**src/rtl/mem_ctrl_pkg.sv**
```systemverilog
// Shared types for the line fill / writeback sequencer.
// States, op encodings and a constant-width helper.
package mem_ctrl_pkg;

  typedef enum logic [1:0] {
    IDLE,
    ACCESS,
    RESP
  } state_t;

  localparam logic OP_FILL = 1'b0;
  localparam logic OP_WB   = 1'b1;

  function automatic int clog2(input int n);
    int r;
    r = 0;
    while ((1 << r) < n) r++;
    return r;
  endfunction

endpackage

```
**src/rtl/mem_wait_timer.sv**
```systemverilog
// Per-byte wait counter: load restarts the count, done marks
// the last cycle a byte address is held (always 1 for zero waits).
module mem_wait_timer
  import mem_ctrl_pkg::*;
#(
  parameter int WAIT_CYCLES = 2
) (
  input  logic clk,
  input  logic rst_n,
  input  logic load,
  output logic done
);

  localparam int CW =
    (WAIT_CYCLES > 0) ? clog2(WAIT_CYCLES + 1) : 1;

  logic [CW-1:0] count;

  // reload on byte start, otherwise count down to zero
  always_ff @(posedge clk) begin
    if (!rst_n) begin
      count <= '0;
    end else if (load) begin
      count <= CW'(WAIT_CYCLES);
    end else if (count != '0) begin
      count <= count - CW'(1);
    end
  end

  assign done = (count == '0);

endmodule

```
**src/rtl/mem_line_ctrl.sv**
```systemverilog
// Cache-line fill / writeback sequencer over a byte-wide memory port.
// Optional MEM_LINE_CTRL_PERF_EN adds fill / writeback counters.
module mem_line_ctrl
  import mem_ctrl_pkg::*;
#(
  parameter int ADDR_W      = 32,
  parameter int LINE_BYTES  = 4,
  parameter int WAIT_CYCLES = 2,
  localparam int LINE_W     = 8 * LINE_BYTES
) (
  input  logic              clk,
  input  logic              rst_n,
  input  logic              req_valid,
  output logic              req_ready,
  input  logic              req_write,
  input  logic [ADDR_W-1:0] req_addr,
  input  logic [LINE_W-1:0] req_wdata,
  output logic              resp_valid,
  input  logic              resp_ready,
  output logic [LINE_W-1:0] resp_rdata,
  output logic [ADDR_W-1:0] mem_addr,
  output logic [7:0]        mem_wdata,
  output logic              mem_we,
  input  logic [7:0]        mem_rdata,
  output logic              busy
`ifdef MEM_LINE_CTRL_PERF_EN
  ,
  output logic [15:0]       perf_fills,
  output logic [15:0]       perf_wbs
`endif
);

  localparam int IDX_W =
    (LINE_BYTES > 1) ? clog2(LINE_BYTES) : 1;
  localparam logic [ADDR_W-1:0] ALIGN_MASK =
    ~(ADDR_W'(LINE_BYTES) - ADDR_W'(1));
  localparam logic [IDX_W-1:0] LAST_IDX =
    IDX_W'(LINE_BYTES - 1);

  state_t              state;
  state_t              state_nxt;
  logic                op;
  logic [ADDR_W-1:0]   base;
  logic [LINE_W-1:0]   wdata_q;
  logic [IDX_W-1:0]    idx;
  logic [IDX_W-1:0]    idx_nxt;
  logic                done;
  logic                accept;
  logic                step;
  logic                last;
  logic                hs;

  assign req_ready  = (state == IDLE);
  assign busy       = (state != IDLE);
  assign resp_valid = (state == RESP);
  assign accept     = req_valid && req_ready;
  assign step       = (state == ACCESS) && done;
  assign last       = step && (idx == LAST_IDX);
  assign hs         = resp_valid && resp_ready;
  assign idx_nxt    = idx + IDX_W'(1);

  mem_wait_timer #(
    .WAIT_CYCLES (WAIT_CYCLES)
  ) u_timer (
    .clk   (clk),
    .rst_n (rst_n),
    .load  (accept || step),
    .done  (done)
  );

  // state register
  always_ff @(posedge clk) begin
    if (!rst_n) state <= IDLE;
    else        state <= state_nxt;
  end

  // next-state decode
  always_comb begin
    state_nxt = state;
    unique case (state)
      IDLE:    if (accept)     state_nxt = ACCESS;
      ACCESS:  if (last)       state_nxt = RESP;
      RESP:    if (resp_ready) state_nxt = IDLE;
      default: state_nxt = IDLE;
    endcase
  end

  // request latch, byte walk and fill assembly
  always_ff @(posedge clk) begin
    if (!rst_n) begin
      op         <= OP_FILL;
      base       <= '0;
      wdata_q    <= '0;
      idx        <= '0;
      resp_rdata <= '0;
      mem_addr   <= '0;
      mem_wdata  <= '0;
      mem_we     <= 1'b0;
    end else if (accept) begin
      op         <= req_write;
      base       <= req_addr & ALIGN_MASK;
      wdata_q    <= req_wdata;
      idx        <= '0;
      resp_rdata <= '0;
      mem_addr   <= req_addr & ALIGN_MASK;
      mem_wdata  <= req_wdata[7:0];
      mem_we     <= req_write;
    end else if (step) begin
      if (op == OP_FILL)
        resp_rdata[idx*8 +: 8] <= mem_rdata;
      if (last) begin
        mem_we <= 1'b0;
      end else begin
        idx       <= idx_nxt;
        mem_addr  <= base + ADDR_W'(idx_nxt);
        mem_wdata <= wdata_q[idx_nxt*8 +: 8];
      end
    end
  end

`ifdef MEM_LINE_CTRL_PERF_EN
  // saturating completion counters per op type
  always_ff @(posedge clk) begin
    if (!rst_n) begin
      perf_fills <= '0;
      perf_wbs   <= '0;
    end else if (hs) begin
      if (op == OP_FILL && perf_fills != 16'hFFFF)
        perf_fills <= perf_fills + 16'd1;
      if (op == OP_WB && perf_wbs != 16'hFFFF)
        perf_wbs <= perf_wbs + 16'd1;
    end
  end
`else
  logic unused_hs;
  assign unused_hs = hs;
`endif

endmodule
```
**config.mk**
```make
export PLATFORM = ihp-sg13g2
export DESIGN_NAME = mem_line_ctrl
export DESIGN_NICKNAME = d
export VERILOG_FILES = /design/src/rtl/mem_ctrl_pkg.sv /design/src/rtl/mem_wait_timer.sv /design/src/rtl/mem_line_ctrl.sv
export SDC_FILE = /design/constraint.sdc
export NUM_CORES = 1
export LEC_CHECK = 0
export BUFFER_PORTS_ARGS = -buffer_cell sg13g2_buf_2
export CAP_MARGIN = 20
export CELL_PAD_IN_SITES_DETAIL_PLACEMENT = 2
export CELL_PAD_IN_SITES_GLOBAL_PLACEMENT = 2
export CORE_UTILIZATION = 40
export CTS_CLUSTER_DIAMETER = 120
export DETAILED_ROUTE_END_ITERATION = 6
export PLACE_DENSITY = 0.93
export SETUP_SLACK_MARGIN = 0.2
export SLEW_MARGIN = 20
export SYNTH_ARGS = -nofsm -noshare
export SYNTH_HDL_FRONTEND = slang
export SYNTH_SLANG_ARGS = --single-unit
```
**constraint.sdc**
```tcl
create_clock -name clk -period 3.15 [get_ports clk]
set_clock_uncertainty 0.05 [all_clocks]
set_input_delay 0 -clock clk [delete_from_list [all_inputs] [get_ports clk]]
set_output_delay 0 -clock clk [all_outputs]
set_load 0.005 [all_outputs]
```
==> impl_metrics.ini, run 1 <==
[global_route]
overflow = 0
grt_pass1_wl_mm = 58.4
track_usage_pct = 12.3
grt_max_degree = 17
antenna_found_initial = 0
grt_pass1_vias = 7013

[setup_path]
crit_chain = buf_1 -> nand2_1 -> nor3_1 -> buf_1 -> buf_1 -> buf_1 -> o21ai_1 -> a21oi_1
path_max_fanout = 8
cp-end-kind = flip-flop
slowest_stage = nor3_1
cpPeakStageDelay_ps = 320
arrival_ps = 2220
cp_common_cell = buf_1
crit_required_ps = 3310
critPathKind = flip-flop to flip-flop
cp-start-kind = flip-flop

[floorplanning]
core-area_sq_um = 29200
start_util_pct = 40.6
tap-cell-count = 0
fp-row-count = 45
dieArea_sq_um = 42900
die_x_um = 207
ios = 153
die_h_um = 207

[power_and_ir_drop]
p_leak_nw = 872
peakVddDrop_mv = 9.80
p_per_area_nw_per_um2 = 306

[route]
drc = 0
wl_mm = 39.2
via_count = 6465
drt.antenna.violating_nets = 0
dr.pass1.iters = 4
drtIter0Drc = 362
routed_via_density = 5.95
wl_per_cell_um = 36.1

[clocking]
cts_buffer_depth = 3
insertion_delay_ps = 370
root_buffer = buf_8
postCtsSetupBuffers = 0
clkSinkCount = 140
cts_tree = built
cts-buffers-inserted = 49
htree_levels = 5
cts.repair.resized = 0
path_clk_slew_ps = 30

[logic_synthesis]
synthTopCellsByArea = dfrbpq_1, nand2_1, a21oi_1
synth_cells = 649
synth_area_leader_cell = dfrbpq_1
ys_ff_latch = 140
synth_commonest_cells = nand2_1, dfrbpq_1, a21oi_1
ys_seq_area_share_pct = 57.8
ys_warn_count = 1
synth_top_flop_cell = dfrbpq_1
synth_cell_types = 29
synth.top_cell.area_share_pct = 57.8
avgSynthCellArea_sq_um = 18.3
syn-cell-area_sq_um = 11900
synth.most_common_cell = nand2_1

[place]
port_buffers = 150
place.gp.congestion = 0.510
dp_hpwl_mm = 22.1

[hold_path]
hold_class = primary input to flip-flop

[timing]
setup_viol = 0
hold_violations = 0
relSlewSlack_pct = 66.8
worstMarginPinSlew_ps = 832
period_minus_slack_ps = 2060
rsz0062_at_grt = no
period_share_pct = 65.3
tns_ps = 0
whs_ps = 128
drv_fanout = 1
slew_violations = 0
max_freq_mhz = 486

[outcome]
status = complete, but fails checks
failed_checks = fanout limit

[cells_and_area]
seq_area_sq_um = 6860
antennaDiodeCount = 0
nets = 1154
fillerInstances = 1718
drive_gt1_share_pct = 20.4
multi_input_area_sq_um = 4330
syn2layout_area_growth_pct = 42.8

[run]
max_cap_viol_count = 0
[layout by cell type (no fill, tap or decap), drive strengths merged]
master	instances
a21oi	113
a221oi	8
a22oi	31
and2	17
and3	9
buf	271
dfrbpq	140
dlygate4sd3	75
inv	24
mux2	16
mux4	8
nand2	154
nand2b	18
nand3b	2
nand4	2
nor2	5
nor2b	5
nor3	10
nor4	3
o21ai	32
or2	4
tiehi	140
[per-stage QoR]
step	instance area, sq um	utilization [%]	cells	power, mW	setup WS [ps]
finish	16900	58.0	1087	5.19	1090
global route	16900	58.0	1087	5.32	968
global placement	14200	48.4	951	2.84	1390
floorplan	12900	-	788	2.73	2100
detailed placement	14200	48.4	951	2.86	1340
CTS	16900	58.0	1087	5.11	1320
[power by group]
group          switching, mW  internal [mW]
Clock                  0.735           1.52
Sequential            0.0357           2.51
Combinational          0.221          0.164
Total                  0.992           4.19
[registers in the layout, summed over array words and instances, names as in the netlist]
register	cells
mem_addr	32
resp_rdata	32
wdata_q	32
base	30
mem_wdata	8
state	2
u_timer.count	2
mem_we	1
op	1
[cell families after synthesis]
group           count (synthesis)  synth area share [%]
flops                         140                  57.8
other cells                     1                0.0612
simple gates                  229                  15.8
mux                            24                  5.02
buf+inv                        71                  5.66
compound gates                184                  15.7
[timing repair]
| action | 4_1_cts | 5_1_grt |
|---|---|---|
| hold endpoints to repair | 137 | 0 |
| hold buffers | 75 | 0 |
| setup endpoints to repair | 0 | 0 |
[area by class of cell]
type	count	share of cell area (%)
inverters	12	0.396
clock buffers	49	8.87
flip-flops and latches	140	40.5
multi-input cells	437	25.5
tie cells	140	6.00
clock inverters	12	0.385
repair buffers	297	18.3
[worst max-delay path: cells and delay by family, from the launching register on]
family / cells / cell delay [ps]
and+or+nand+nor: 2 / 420
DFF: 1 / 230
buffers and inverters: 4 / 910
AOI/OAI and AO/OA: 2 / 280
[routing by layer]
layer / up-vias / wire [um] / track usage (%) / share of wire, %
Metal3: 170 / 14600 / 16.1 / 37
Metal2: 3209 / 23200 / 34.6 / 59
Metal4: 0 / 1410 / 0.725 / 3.6
Metal5: - / 0 / 0 / 0
Metal1: 3086 / - / - / -
[path summary, 6_finish.rpt]
path / startpoint / endpoint / slack, ps / cells past startpoint
setup / recovery: mem_addr[0]$_SDFFE_PP0P_ / mem_addr[12]$_SDFFE_PN0P_ / 1090 / 8
hold / removal: req_wdata[26] / wdata_q[26]$_SDFFE_PN0P_ / 130 / 4
setup reg to reg: mem_addr[0]$_SDFFE_PP0P_ / mem_addr[12]$_SDFFE_PN0P_ / 1090 / 8
hold reg to reg: u_timer.count[0]$_SDFFE_PP0P_ / u_timer.count[0]$_SDFFE_PP0P_ / 230 / 1
(Power assumes the default switching activity.)
==> run 2, diff against run 1 <==
Settings changed: CORE_UTILIZATION 40 to 37, PLACE_DENSITY 0.93 to 0.87.
Clock period 3.15 ns to 2.15 ns, I/O delays scaled along.
==> run 2 against run 1 <==
Compared with the run above: the run still ends with fanout limit unresolved; via count fell by 8.1%; register-to-register slack got worse by 690 ps; design area rose by 0.30%; global-route usage fell by 2.4 points; core utilization fell by 4.4 points; clock power rose by 43%; cell count rose by 0.64%; routed wire length fell by 14%; count of clock-buffer cells in the layout did not move; highest routed layer unchanged.
==> impl_metrics.ini, run 2 (same netlist as run 1, synthesis figures left out) <==
[cells_and_area]
fillerInstances = 1925
syn2layout_area_growth_pct = 43.3
antennaDiodeCount = 0
fin_area_sq_um = 17000
drive_gt1_share_pct = 20.7
seq_area_sq_um = 6860
final_cell_mix = buf_2, nand2_1, dfrbpq_1, tiehi, a21oi_1
final_common_cell = buf_2
reg_top3 = mem_addr x32, resp_rdata x32, wdata_q x32
multi_input_area_sq_um = 4330
nets = 1161

[place]
dpl-instance-area_sq_um = 14200
place.gp.congestion = 0.504
dp_hpwl_mm = 22.3
port_buffers = 150

[global_route]
grt_max_degree = 17
grt_pass1_wl_mm = 51.6
overflow = 0
grt_pass1_vias = 6700
track_usage_pct = 9.98
antenna_found_initial = 0

[setup_path]
arrival_ps = 1920
crit-reg2reg-launch = state[0]$_SDFFE_PN0P_
cp-end-kind = flip-flop
startpoint = state[0]$_SDFFE_PN0P_
crit_required_ps = 2330
rrSetupSlack_ps = 410
rr_worst_depth = 8
critPathCapture = mem_addr[18]$_SDFFE_PN0P_
cp-start-kind = flip-flop
critPathKind = flip-flop to flip-flop
rr_endpoint = mem_addr[18]$_SDFFE_PN0P_
path_max_fanout = 8

[route]
wl_mm = 33.7
drc = 0
wl_per_cell_um = 30.8
routed_via_density = 5.43
drt.antenna.violating_nets = 0
drtIter0Drc = 207
dr.pass1.iters = 4
via_count = 5942

[power_and_ir_drop]
p_leak_nw = 1020
peakVddDrop_mv = 5.73
p_per_area_nw_per_um2 = 440
finalPower_mw = 7.49

[floorplanning]
ios = 153
die_h_um = 214
die_x_um = 214
fp-row-count = 47
dieArea_sq_um = 45800
core-area_sq_um = 31700
start_util_pct = 37.4
tap-cell-count = 0

[timing]
worstMarginPinSlew_ps = 375
slew_violations = 0
setup_viol = 0
period_minus_slack_ps = 1740
rsz0062_at_grt = no
drv_fanout = 1
tns_ps = 0
max_freq_mhz = 573
hold_violations = 0
period_share_pct = 81.2
relSlewSlack_pct = 85.0

[clocking]
cts_buffer_depth = 3
cts.repair.resized = 0
insertion_delay_ps = 370
path_clk_slew_ps = 30
cts-buffers-inserted = 49
clkSinkCount = 140
cts_tree = built
root_buffer = buf_8
htree_levels = 5

[run]
max_cap_viol_count = 0

[hold_path]
hold_class = primary input to flip-flop

[outcome]
failed_checks = fanout limit
status = complete, but fails checks
[run 2: changes by cell type in the layout (fill, tap and decap cells not counted), sizes merged]
cell	change
dlygate4sd3	-1
buf	+8
[run 2: cell type report]
type | count | area share [%]
clock buffer | 49 | 8.85
clock inverter | 12 | 0.384
inverter | 12 | 0.395
multi-input combinational | 437 | 25.5
sequential | 140 | 40.3
tie | 140 | 5.98
timing repair buffer | 304 | 18.6
[run 2: timing repair]
item,4_1_cts,5_1_grt
endpoints found under the setup margin,0,5
hold endpoints to repair,138,0
hold buffers,74,0
setup buffers,0,2
[run 2: critical path, stage by stage, from the launching register on]
cell and delay, ps:
dfrbpq_1 210, or2_1 150, inv_2 80, buf_1 170, and2_1 270, buf_1 230
buf_1 200, a22oi_1 120, a21oi_1 120
[run 2: worst min-delay path by stage]
stage	slack, ps	startpoint	cells after the start	to
3_3_place_gp	130	req_wdata[12]	3	wdata_q[12]$_SDFFE_PN0P_
5_1_grt	120	req_wdata[22]	4	wdata_q[22]$_SDFFE_PN0P_
3_5_place_dp	130	req_wdata[20]	3	wdata_q[20]$_SDFFE_PN0P_
4_1_cts	110	req_wdata[20]	4	wdata_q[20]$_SDFFE_PN0P_
6_report	140	req_wdata[22]	4	wdata_q[22]$_SDFFE_PN0P_
2_1_floorplan	30	rst_n	2	state[1]$_SDFFE_PN0P_
[run 2: where the power goes]
group	switching (mW)	internal [mW]	total (mW)
clock network	0.996	2.22	3.22
registers	0.0464	3.68	3.73
logic	0.298	0.243	0.540
total	1.34	6.15	7.49
[run 2: metal layers]
layer | routed length [um] | vias to the layer above | global-route usage, %
Metal5 | 0 | - | 0
Metal4 | 358 | 0 | 0.0966
Metal3 | 13000 | 54 | 13.7
Metal2 | 20300 | 2784 | 27.7
Metal1 | - | 3104 | -
[run 2: stage by stage]
stage | std cells | hold WS [ps] | util [%] | worst slack [ps]
floorplan | 788 | 34.6 | - | 1100
global placement | 957 | 126 | 44.8 | 442
detailed placement | 957 | 131 | 44.8 | 407
CTS | 1092 | 110 | 53.5 | 345
global route | 1094 | 116 | 53.6 | 213
finish | 1094 | 139 | 53.6 | 405
==> run 3, diff against run 2 <==
Clock period 2.15 ns to 1.8 ns, I/O delays scaled along.
==> run 3 against run 2 <==
Compared with the run above: the run still ends with fanout limit unresolved; via count is 0.49% higher; power is 20% higher; maximum frequency is 20% higher; sequential power is 19% higher; combinational power is 20% higher; clock power is 20% higher.
==> impl_metrics.ini, run 3 (same netlist as run 1, synthesis figures left out) <==
[floorplanning]
start_util_pct = 37.4
die_x_um = 214
ios = 153
die_h_um = 214
dieArea_sq_um = 45800
core-area_sq_um = 31700
fp-row-count = 47
tap-cell-count = 0

[global_route]
antenna_found_initial = 0
grt_pass1_vias = 6702
grt_pass1_wl_mm = 51.0
grt_max_degree = 17
track_usage_pct = 9.90
overflow = 0

[setup_path]
path_max_fanout = 8
slowest_stage = dlygate4sd3_1
cp-start-kind = flip-flop
rrSetupSlack_ps = 340
crit_required_ps = 2000
cp-end-kind = flip-flop
rr_endpoint = wdata_q[0]$_SDFFE_PN0P_
crit_chain = or2_1 -> inv_2 -> and2_2 -> buf_4 -> nand2_1 -> a21oi_1 -> dlygate4sd3_1
cpPeakStageDelay_ps = 380
critPathKind = flip-flop to flip-flop
crit-reg2reg-launch = state[0]$_SDFFE_PN0P_
rr_worst_depth = 7
arrival_ps = 1660

[cells_and_area]
drive_gt1_share_pct = 21.3
syn2layout_area_growth_pct = 43.4
reg_top3 = mem_addr x32, resp_rdata x32, wdata_q x32
final_cell_mix = buf_2, nand2_1, dfrbpq_1, tiehi, a21oi_1
nets = 1160
antennaDiodeCount = 0
fillerInstances = 1929
final_common_cell = buf_2

[clocking]
path_clk_slew_ps = 30
postCtsSetupBuffers = 0
cts_tree = built
htree_levels = 5
root_buffer = buf_8
cts_buffer_depth = 3
insertion_delay_ps = 380
cts-buffers-inserted = 49
clkSinkCount = 140

[route]
wl_mm = 33.6
dr.pass1.iters = 5
via_count = 5971
wl_per_cell_um = 30.7
routed_via_density = 5.46
drc = 0
drtIter0Drc = 243
drt.antenna.violating_nets = 0

[timing]
setup_viol = 0
whs_ps = 132
relSlewSlack_pct = 83.7
period_share_pct = 81.0
rsz0062_at_grt = yes
max_freq_mhz = 686
hold_violations = 0
drv_fanout = 1
worstMarginPinSlew_ps = 408
tns_ps = 0
period_minus_slack_ps = 1460
slew_violations = 0

[run]
max_cap_viol_count = 0

[place]
place.gp.congestion = 0.512
port_buffers = 150
dp_hpwl_mm = 21.7

[power_and_ir_drop]
p_leak_nw = 1020
peakVddDrop_mv = 6.44
p_per_area_nw_per_um2 = 526

[outcome]
failed_checks = fanout limit
status = complete, but fails checks

[hold_path]
worstHoldStart = req_wdata[23]
whs_endpoint = wdata_q[23]$_SDFFE_PN0P_
hold_class = primary input to flip-flop
hold_depth = 4
run 3: layer usage:
| layer | global-route usage, % | wire length (um) |
|---|---|---|
| Metal2 | 27.2 | 20100 |
| Metal5 | 0 | 0 |
| Metal3 | 13.8 | 13100 |
| Metal4 | 0.00966 | 422 |
run 3: area by class of cell:
cell class                 count  area [sq um]  share of cell area [%]
multi-input combinational    437          4330                    25.5
sequential                   140          6860                    40.3
clock buffer                  49          1500                    8.84
inverter                      12          67.1                   0.394
timing repair buffer         303          3170                    18.6
clock inverter                12          65.3                   0.384
tie                          140          1020                    5.97
run 3: how the worst max path moves through the flow:
stage	from	cells after the start	slack, ps	end
2_1_floorplan	u_timer.count[1]$_SDFFE_PN0P_	6	750	resp_rdata[6]$_SDFFE_PP0P_
3_3_place_gp	state[0]$_SDFFE_PN0P_	7	400	mem_addr[30]$_SDFFE_PN0P_
3_5_place_dp	state[0]$_SDFFE_PN0P_	7	350	mem_addr[9]$_SDFFE_PN0P_
4_1_cts	state[0]$_SDFFE_PN0P_	7	270	wdata_q[0]$_SDFFE_PN0P_
5_1_grt	state[0]$_SDFFE_PN0P_	6	190	mem_wdata[6]$_SDFFE_PN0P_
6_report	state[0]$_SDFFE_PN0P_	7	340	wdata_q[0]$_SDFFE_PN0P_
run 3: critical path: cells and delay by family, from the launching register on:
kind | cells | cell delay, ps
and+or+nand+nor | 3 | 390
DFF | 1 | 220
AOI/OAI and AO/OA | 1 | 60
buffers and inverters | 3 | 620
run 3: what timing repair did:
action | 4_1_cts | 5_1_grt
hold endpoints to repair | 138 | 0
hold buffers | 75 | 0
endpoints found under the setup margin | 0 | 17
gates resized for setup | 0 | 5
run 3: report_power, final:
group	internal, mW	switching (mW)
Sequential	4.40	0.0568
Combinational	0.293	0.353
Clock	2.65	1.19
run 3: metrics by stage:
| step | area (sq um) | std cells | util (%) | power [mW] | worst slack [ps] |
|---|---|---|---|---|---|
| CTS | 17000 | 1093 | 53.6 | 8.94 | 268 |
| floorplan | 12900 | 788 | - | 4.78 | 752 |
| detailed placement | 14200 | 957 | 44.8 | 5.00 | 353 |
| global placement | 14200 | 957 | 44.8 | 4.99 | 395 |
| finish | 17000 | 1093 | 53.6 | 8.95 | 342 |
| global route | 17000 | 1093 | 53.6 | 9.24 | 195 |
